## config.mk

```make
export PLATFORM = asap7
export DESIGN_NAME = registrador_flat
export DESIGN_NICKNAME = d
export VERILOG_FILES = /design/src/rtl/registrador_if.sv /design/src/rtl/registrador.sv /design/src/flat_wrapper.sv
export SDC_FILE = /design/constraint.sdc
export NUM_CORES = 1
export LEC_CHECK = 0
export BUFFER_PORTS_ARGS = -buffer_cell BUFx2_ASAP7_75t_R
export CAP_MARGIN = 5
export CORE_AREA = 2 2 6.1 6.3
export CORNER = BC
export CTS_CLUSTER_DIAMETER = 10
export DETAILED_ROUTE_END_ITERATION = 10
export DIE_AREA = 0 0 8.1 8.3
export PLACE_DENSITY = 0.7
export SLEW_MARGIN = 30
export SYNTH_ARGS = -nofsm -noshare
export SYNTH_HDL_FRONTEND = slang
export SYNTH_SLANG_ARGS = --single-unit
```

## constraint.sdc

```tcl
# times in ps, capacitances in fF
create_clock -name clkSimulation -period 250 [get_ports clkSimulation]
set_clock_uncertainty 10 [all_clocks]
set_input_delay 50 -clock clkSimulation [delete_from_list [all_inputs] [get_ports clkSimulation]]
set_output_delay 50 -clock clkSimulation [all_outputs]
set_load 1 [all_outputs]
```

## src/rtl/registrador_if.sv

```systemverilog
// Bus bundle for registrador: data, load strobe, write enable and held output.
// The strobe is named clk for legacy compatibility; it is a level signal, not a clock.
interface registrador_if #(
    parameter int WIDTH = 8
);
    logic [WIDTH-1:0] d;
    logic             clk;
    logic             escreve;
    logic [WIDTH-1:0] q;

    modport master (
        output d,
        output clk,
        output escreve,
        input  q
    );

    modport slave (
        input  d,
        input  clk,
        input  escreve,
        output q
    );
endinterface

```

## src/rtl/registrador.sv

```systemverilog
// Data register loaded on a rising edge of a sampled strobe when the write enable is high.
// Define REGISTRADOR_SYNC_EN to add a 2-flop strobe synchronizer with matching d/escreve delay.
module registrador #(
    parameter int WIDTH = 8
) (
    input  logic          clkSimulation,
    input  logic          rst,
    registrador_if.slave  bus
);

    logic             clk_s;
    logic             clk_prev;
    logic             rise;
    logic [WIDTH-1:0] d_al;
    logic             esc_al;
    logic [WIDTH-1:0] q_reg;

`ifdef REGISTRADOR_SYNC_EN
    logic             clk_p0;
    logic             clk_p1;
    logic             vld_p0;
    logic             vld_p1;
    logic [WIDTH-1:0] d_p0;
    logic [WIDTH-1:0] d_p1;

    // Stage p0/p1: strobe synchronizer, enable delayed alongside it
    always_ff @(posedge clkSimulation) begin
        if (!rst) begin
            clk_p0 <= 1'b0;
            clk_p1 <= 1'b0;
            vld_p0 <= 1'b0;
            vld_p1 <= 1'b0;
        end else begin
            clk_p0 <= bus.clk;
            clk_p1 <= clk_p0;
            vld_p0 <= bus.escreve;
            vld_p1 <= vld_p0;
        end
    end

    always_ff @(posedge clkSimulation) begin
        d_p0 <= bus.d;
        d_p1 <= d_p0;
    end

    assign clk_s  = clk_p1;
    assign d_al   = d_p1;
    assign esc_al = vld_p1;
`else
    assign clk_s  = bus.clk;
    assign d_al   = bus.d;
    assign esc_al = bus.escreve;
`endif

    assign rise = clk_s & ~clk_prev;

    // Output stage: clk_prev resets high so a strobe already high at release is not an edge
    always_ff @(posedge clkSimulation) begin
        if (!rst) begin
            q_reg    <= '0;
            clk_prev <= 1'b1;
        end else begin
            clk_prev <= clk_s;
            if (rise && esc_al) begin
                q_reg <= d_al;
            end
        end
    end

    assign bus.q = q_reg;

endmodule

```

## src/flat_wrapper.sv

```systemverilog
// flat-port wrapper written by rule: the top's interface ports become plain ports
module registrador_flat 
#(
    parameter int WIDTH = 8
)
  (clkSimulation, rst, bus_d, bus_clk, bus_escreve, bus_q);
  registrador_if #(.WIDTH(WIDTH)) bus_i ();
  input  logic clkSimulation;
  input  logic rst;
  input wire logic [$bits(bus_i.d)-1:0] bus_d;
  input wire logic [$bits(bus_i.clk)-1:0] bus_clk;
  input wire logic [$bits(bus_i.escreve)-1:0] bus_escreve;
  output wire logic [$bits(bus_i.q)-1:0] bus_q;
  assign bus_i.d = bus_d;
  assign bus_i.clk = bus_clk;
  assign bus_i.escreve = bus_escreve;
  assign bus_q = bus_i.q;
  registrador #(.WIDTH(WIDTH)) u_core (.clkSimulation(clkSimulation), .rst(rst), .bus(bus_i));
endmodule
```

After elaboration in Yosys (flattened, before gate mapping)
Index checks and enable logic that the tools add are counted.
{ "word_totals": {"word_cells": 5, "regBits": 9} }
{ "classes": {"reduce_logical": 1, "bitwise_logic": 2} }
{ "ops": {"columns": ["operator", "count"], "rows": [
  ["AND 1 bit", 1],
  ["logical AND 1 bit", 1],
  ["inverter 1 bit", 1]
]} }

Logic depth before layout (Yosys ltp)
Gate-level depths: netlist of the first run.
{ "depth": {"depth_word": 3, "mapped_depth": 3} }

Worst setup path before layout of the first run
No wires, ideal clock.
{ "synth_timing": {"path_type": "input to register", "startpoint": "input port bus_clk", "endpoint": "register u_core.q_reg[0], in the netlist u_core.bus.q[0]", "setup_slack_ps": 107.9, "arrival_ps": 116.9, "required_ps": 224.8, "path_buffers": 1, "stages": 3, "path_cell_list": "BUFx3 -> AND5x1 -> AO31x2"} }
{ "synth_between": {"elab_chain_len": 2} }
{ "synth_lines": {"columns": ["item", "line", "text"], "rows": [
  ["start, declared", "flat_wrapper.sv:11", "input wire logic [$bits(bus_i.clk)-1:0] bus_clk;"],
  ["AND 1 bit", "registrador.sv:55", "assign rise = clk_s & ~clk_prev;"],
  ["logical AND 1 bit", "registrador.sv:64", "if (rise && esc_al) begin"],
  ["end signal, assigned", "registrador.sv:65", "q_reg <= d_al;"],
  ["end, declared", "registrador.sv:16", "logic [WIDTH-1:0] q_reg;"]
]} }
No other way between the ends.
A chain may end at the register's enable or synchronous reset.

Worst setup path in the final report of the first run
{ "layout_timing": {"startpoint": "register u_core.q_reg[2], in the netlist u_core.bus.q[2]", "endpoint": "output port bus_q[2]"} }
{ "layout_rtl": {"columns": ["item", "line", "text"], "rows": [
  ["end, declared", "flat_wrapper.sv:13", "output wire logic [$bits(bus_i.q)-1:0] bus_q;"]
]} }
No word-level cell between the ends.

==> results of run 1 <==
[final cells by class]
| type | instances | area, sq um |
|---|---|---|
| Sequential cell | 9 | 2.62 |
| Timing Repair Buffer | 19 | 1.39 |
| Multi-Input combinational cell | 18 | 3.35 |
| Tap cell | 30 | 0.875 |
| Clock buffer | 4 | 0.292 |
| Inverter | 9 | 0.394 |
| Fill cell | 80 | 7.26 |
[layer usage]
metal	GRT usage, %	share of wire [%]	vias up
M7	0	0	-
M6	0	0	0
M5	2.68	14	0
M4	1.32	10	12
M3	4.32	41	24
M2	3.79	33	226
M1	-	-	184
[stage by stage]
stage | instances | instance area [sq um] | hold slack, ps
after floorplan | 40 | 6.90 | 35.3
after global placement | 85 | 8.63 | 34.2
after detailed placement | 85 | 8.63 | 34.4
after CTS | 89 | 8.92 | 31.6
after global routing | 89 | 8.92 | 30.9
final | 89 | 8.92 | 32.1
[cell usage in the layout, fill, tap and decap left out]
master    count
AO31x2        8
NAND3x2       1
NAND2x1       1
AND5x2        1
INVx1         9
AND5x1        7
DFFHQNx1      9
BUFx2        23
[cells by family (layout without fill, tap and decap cells)]
logic type             Yosys count  count (layout)  synth area share (%)
AND/OR/NAND/NOR                 10              10                  21.6
buffers and inverters           13              32                  13.3
AO/OA/AOI/OAI                    8               8                  27.1
flip-flops                       9               9                  38.1
[power groups by stage]
stage | Combinational [mW] | Clock [mW] | Sequential [mW]
after global routing | 0.0136 | 0.0423 | 0.0575
after global placement | 0.0130 | 0 | 0.0591
after CTS | 0.0132 | 0.0404 | 0.0574
after detailed placement | 0.0132 | 0 | 0.0591
final | 0.0131 | 0.0395 | 0.0574
after floorplan | 0.0108 | 0 | 0.0581
[worst reg2reg max path: cells and delay by family (launching register included)]
kind               cells  stage delay (ps)
AOI/OAI and AO/OA      1               19
DFF                    1               62
and+or+nand+nor        1               38
[final timing paths]
check	endpoint	slack (ps)	cells after the start
worst max-delay path	bus_q[2]	100	2
worst min-delay path	u_core.bus.q[6]	32	3
worst max register to register	u_core.bus.q[5]	114	2
worst min register to register	u_core.bus.q[7]	34	2
==> run_results.csv, run 1 <==
group,metric,value,unit
floorplan,die_h,8.30,um
drt,wl,127,um
cells_and_area,finalNetCount,72,
setup_path,crit_path_max_fanout,2,
sta,worst_slack,99.5,ps
hold_path,worstHoldStart,"bus_d[6]",
drt,dr_wl_m3,52,um
setup_path,worstPathBufferInverterCount,2,
cts,clockRootBuffer,"BUFx2",
floorplan,die_w,8.10,um
cts,cts_buffers,3,
placed_design,portBuffers,19,
cts,cts_resized,0,
cts,cts_max_level,1,
pwr,power.internal,0.0830,mW
cells_and_area,postLayoutCoreUtil,55.1,%
setup_path,start_kind,"flip-flop",
sta,slew_violations,0,
placed_design,place_ws,87.1,ps
sta,min_period,150,ps
cts,cts_sinks,9,
setup_path,crit_family,"flip-flops",
setup_path,reg2reg_from,"u_core.clk_prev",
setup_path,critPathCaptureType,"output port",
cts,clk_latency,28,ps
drt,m4WireLength,13,um
setup_path,cp.arrival,90,ps
pwr,total_power,0.110,mW
synthesis,yosysTopAreaCellShare,38.1,%
drt,wl_per_cell,1.43,um
drt,ant_nets,0,
synthesis,synth_ff_type,"DFFHQNx1",
pwr,p_leak,4.74,nW
setup_path,cp_cell_sequence,"INVx1 > BUFx2",
synthesis,synthTopCellsByArea,"DFFHQNx1 (38%), AO31x2 (27%), AND5x1 (12%)",
synthesis,yosys_register_bits,9,
cts,tritoncts,"built",
cells_and_area,largest_reg_flops,8,
cts,cts_setup_buffers,0,
pwr,combPwrFrac,11.9,%
pwr,power_frac_clock,35.9,%
sta,finalSetupViolCount,0,
pwr,p_sw,0.0271,mW
cells_and_area,syn_to_final_growth,29.4,%
synthesis,ys_warn_count,1,
grt,grt-ovfl-total,0,
synthesis,syn-instance-count,40,
placed_design,gp_congestion,0.476,
cts,cts_hold_buffers,0,
grt,grt_usage,2.41,%
sta,timing.fmax,6650,MHz
floorplan,core.rowCount,15,
drt,wl_m2,42,um
floorplan,initial_utilization,42.6,%
pwr,powerDensity,12300,nW/um^2
sta,fin_tns_setup,0,ps
pwr,p_seq_share,52.2,%
setup_path,crit_start,"u_core.bus.q[2]",
sta,tightest_slew,61.7,ps
grt,grt_pass1_vias,449,
hold_path,hp-class,"in2reg",
cells_and_area,insertedDiodeCount,0,
drt,vias,446,
setup_path,required,190,ps
setup_path,slowest_stage,"DFFHQNx1",
setup_path,crit_type,"reg2out",
flow_run,maxCapViolCount,0,
pwr,peakVddDrop,3.52,mV
drt,drtPass1Iterations,2,
status,status,"finished, final reports clean",
floorplan,dieArea,67.2,sq um
cts,clk_pin_slew,12,ps
sta,relSlewSlack,80.7,%
drt,drt-initial-drc-count,12,
synthesis,yosys.area.top_type,"DFFHQNx1",
sta,rsz0062_at_grt,"no",
floorplan,core_area,16.2,sq um
floorplan,pin_count,20,
setup_path,max_stage_delay,36,ps
cells_and_area,post_route_cells_drive_above_1_share,55.9,%
drt,viasPerCell,5.01,
drt,route.detailed.drc,0,
sta,fin_crit_sh,60.2,%
synthesis,seq_area_frac_synth,38.1,%
cts,cts_buffer_depth,2,
synthesis,avgSynthCellArea,0.172,sq um
grt,grt_start_max_net_pins,18,
pwr,p_sw_share,24.6,%
synthesis,syn_area,6.90,sq um
synthesis,yosysUniqueCellTypes,9,
grt,grt_pass1_wl,204,um
synthesis,ys_top_cells_by_count,"DFFHQNx1 (9), INVx1 (9), AO31x2 (8), AND5x1 (7), BUFx3 (3)",
synthesis,synth_fp_nets,52,
sta,hold_viol,0,
synthesis,async_flop_share,0,%
Note: power is estimated with default switching activity, not from simulation.
==> run 2, diff against run 1 <==
--- a/config.mk
+++ b/config.mk
@@ -7,12 +7,12 @@
 export LEC_CHECK = 0
 export BUFFER_PORTS_ARGS = -buffer_cell BUFx2_ASAP7_75t_R
 export CAP_MARGIN = 5
-export CORE_AREA = 2 2 6.1 6.3
+export CORE_MARGIN = 2
+export CORE_UTILIZATION = 43
 export CORNER = BC
 export CTS_CLUSTER_DIAMETER = 10
 export DETAILED_ROUTE_END_ITERATION = 10
-export DIE_AREA = 0 0 8.1 8.3
-export PLACE_DENSITY = 0.7
+export PLACE_DENSITY = 0.74
 export SLEW_MARGIN = 30
 export SYNTH_ARGS = -nofsm -noshare
 export SYNTH_HDL_FRONTEND = slang
==> constraint.sdc (replaced) <==
# times in ps, capacitances in fF
create_clock -name clkSimulation -period 138 [get_ports clkSimulation]
set_clock_uncertainty 10 [all_clocks]
set_input_delay 27.6 -clock clkSimulation [delete_from_list [all_inputs] [get_ports clkSimulation]]
set_output_delay 27.6 -clock clkSimulation [all_outputs]
set_load 1 [all_outputs]
==> run 2 against run 1 <==
  * Worst hold slack lost 28 ps
  * Combinational power grew 120%
  * Via count shrank 3.4%
  * Sequential share of layout area shrank 0.84 points
  * Global-route usage grew 0.13 points
  * Non-clock buffer count grew 3
  * Critical path depth is the same
  * Die area shrank 4.7%
  * Critical path type unchanged
==> run_results.csv, run 2 (same netlist as run 1, synthesis figures left out) <==
group,metric,value,unit
sta,hold_viol,0,
drt,drtPass1Iterations,2,
hold_path,worstHoldStart,"rst",
flow_run,maxCapViolCount,0,
grt,grt-ovfl-total,0,
sta,worst_slack,9.25,ps
floorplan,dieArea,64.1,sq um
setup_path,critPathCaptureType,"output port",
drt,viasPerCell,4.79,
sta,finalSetupViolCount,0,
grt,grt_pass1_wl,198,um
sta,rsz0062_at_grt,"no",
drt,ant_nets,0,
sta,tightest_slew,42.8,ps
cells_and_area,post_route_cells_drive_above_1_share,58.1,%
cts,cts_hold_buffers,0,
hold_path,hold_path_end,"u_core.clk_prev",
cts,tritoncts,"built",
setup_path,worstPathBufferInverterCount,2,
drt,vias,431,
setup_path,slowest_stage,"DFFHQNx1",
sta,slew_violations,0,
placed_design,place_ws,10.4,ps
setup_path,crit_family,"flip-flops",
grt,grt_usage,2.55,%
placed_design,portBuffers,19,
pwr,p_leak,5.01,nW
cts,cts_setup_buffers,0,
cells_and_area,final_common_cell,"BUFx2",
setup_path,cp_cell_sequence,"INVx1 > BUFx2",
cts,cts_resized,0,
status,status,"finished, final reports clean",
placed_design,hpwl,109,um
drt,drt-initial-drc-count,7,
cts,cts_max_level,1,
pwr,powerDensity,22000,nW/um^2
cts,clk_latency,28,ps
drt,route.detailed.drc,0,
drt,wl_per_cell,1.37,um
placed_design,gp_congestion,0.501,
cells_and_area,largest_reg_flops,8,
setup_path,cp.arrival,91,ps
cells_and_area,insertedDiodeCount,0,
setup_path,max_stage_delay,37,ps
drt,wl,123,um
cts,clk_pin_slew,13,ps
grt,grt_pass1_vias,422,
setup_path,crit_path_max_fanout,2,
hold_path,hp-class,"in2reg",
floorplan,die_h,8.00,um
cells_and_area,final_cell_mix,"BUFx2 (23), INVx1 (9), DFFHQNx1 (9)",
pwr,peakVddDrop,5.41,mV
cts,cts_buffers,3,
floorplan,pin_count,20,
setup_path,worst-r2r-cell-count,3,
grt,grt_start_max_net_pins,12,
setup_path,required,100,ps
cts,cts_sinks,9,
sta,relSlewSlack,86.6,%
floorplan,core_area,14.9,sq um
setup_path,ff2ff_setup_slack,17,ps
floorplan,die_w,8.00,um
sta,timing.fmax,7770,MHz
hold_path,holdPathStages,2,
setup_path,r2r_end,"u_core.bus.q[1]",
cts,clockRootBuffer,"BUFx2",
sta,fin_tns_setup,0,ps
sta,fin_crit_sh,93.3,%
setup_path,reg2reg_from,"u_core.clk_prev",
floorplan,initial_utilization,46.3,%
cts,cts_buffer_depth,2,
setup_path,crit_type,"reg2out",
cells_and_area,syn_to_final_growth,33.2,%
setup_path,start_kind,"flip-flop",
cells_and_area,finalNetCount,75,
sta,min_period,129,ps
floorplan,core.rowCount,14,
run 2: cell types whose count changed in the layout (fill, tap and decap cells not counted), sizes merged:
cell	previous run	this run
BUF	23	26
run 2: area by class of cell:
class                      count  area [sq um]
clock buffer                   4         0.292
fill                          95          5.72
inverter                       9         0.394
multi-input combinational     18          3.35
sequential                     9          2.62
tap                           28         0.816
timing repair buffer          22          1.71
run 2: power by group:
group / switching, mW / internal [mW]
sequential: 0.000810 / 0.102
clock: 0.0330 / 0.0383
combinational: 0.0153 / 0.0131
run 2: worst max-delay path by stage:
stage | cells past startpoint | to | slack [ps] | startpoint
2_1_floorplan | 3 | u_core.bus.q[4] | 12 | u_core.clk_prev
3_3_place_gp | 3 | u_core.bus.q[6] | 11 | bus_clk
3_5_place_dp | 3 | u_core.bus.q[1] | 10 | bus_clk
4_1_cts | 2 | bus_q[1] | 9 | u_core.bus.q[1]
5_1_grt | 2 | bus_q[4] | 5 | u_core.bus.q[4]
6_report | 2 | bus_q[1] | 9 | u_core.bus.q[1]
run 2: through the flow:
| stage | hold WS (ps) | utilization [%] | area, sq um | std cells | total power [mW] |
|---|---|---|---|---|---|
| final | 4.19 | 61.6 | 9.19 | 90 | 0.202 |
| after global routing | 2.77 | 61.6 | 9.19 | 90 | 0.209 |
| after CTS | 3.35 | 61.6 | 9.19 | 90 | 0.203 |
| after detailed placement | 34.5 | 59.7 | 8.89 | 86 | 0.134 |
| after global placement | 34.4 | 59.7 | 8.89 | 86 | 0.134 |
| after floorplan | 26.3 | - | 6.90 | 40 | 0.125 |
run 2: routing by layer:
layer / share of wire [%] / wire (um) / GRT usage [%] / vias up
M1: - / - / - / 190
M2: 37 / 46 / 3.97 / 199
M3: 41 / 51 / 4.18 / 29
M4: 8.1 / 10 / 1.30 / 13
M5: 12 / 15 / 3.39 / 0
M6: 0 / 0 / 0 / 0
M7: 0 / 0 / 0 / -
run 2: worst reg2reg max path, stage delays in order, from the launching register on:
cell and delay, ps:
DFFHQNx1 39, BUFx6f 17, AND5x1 29, AO31x2 19
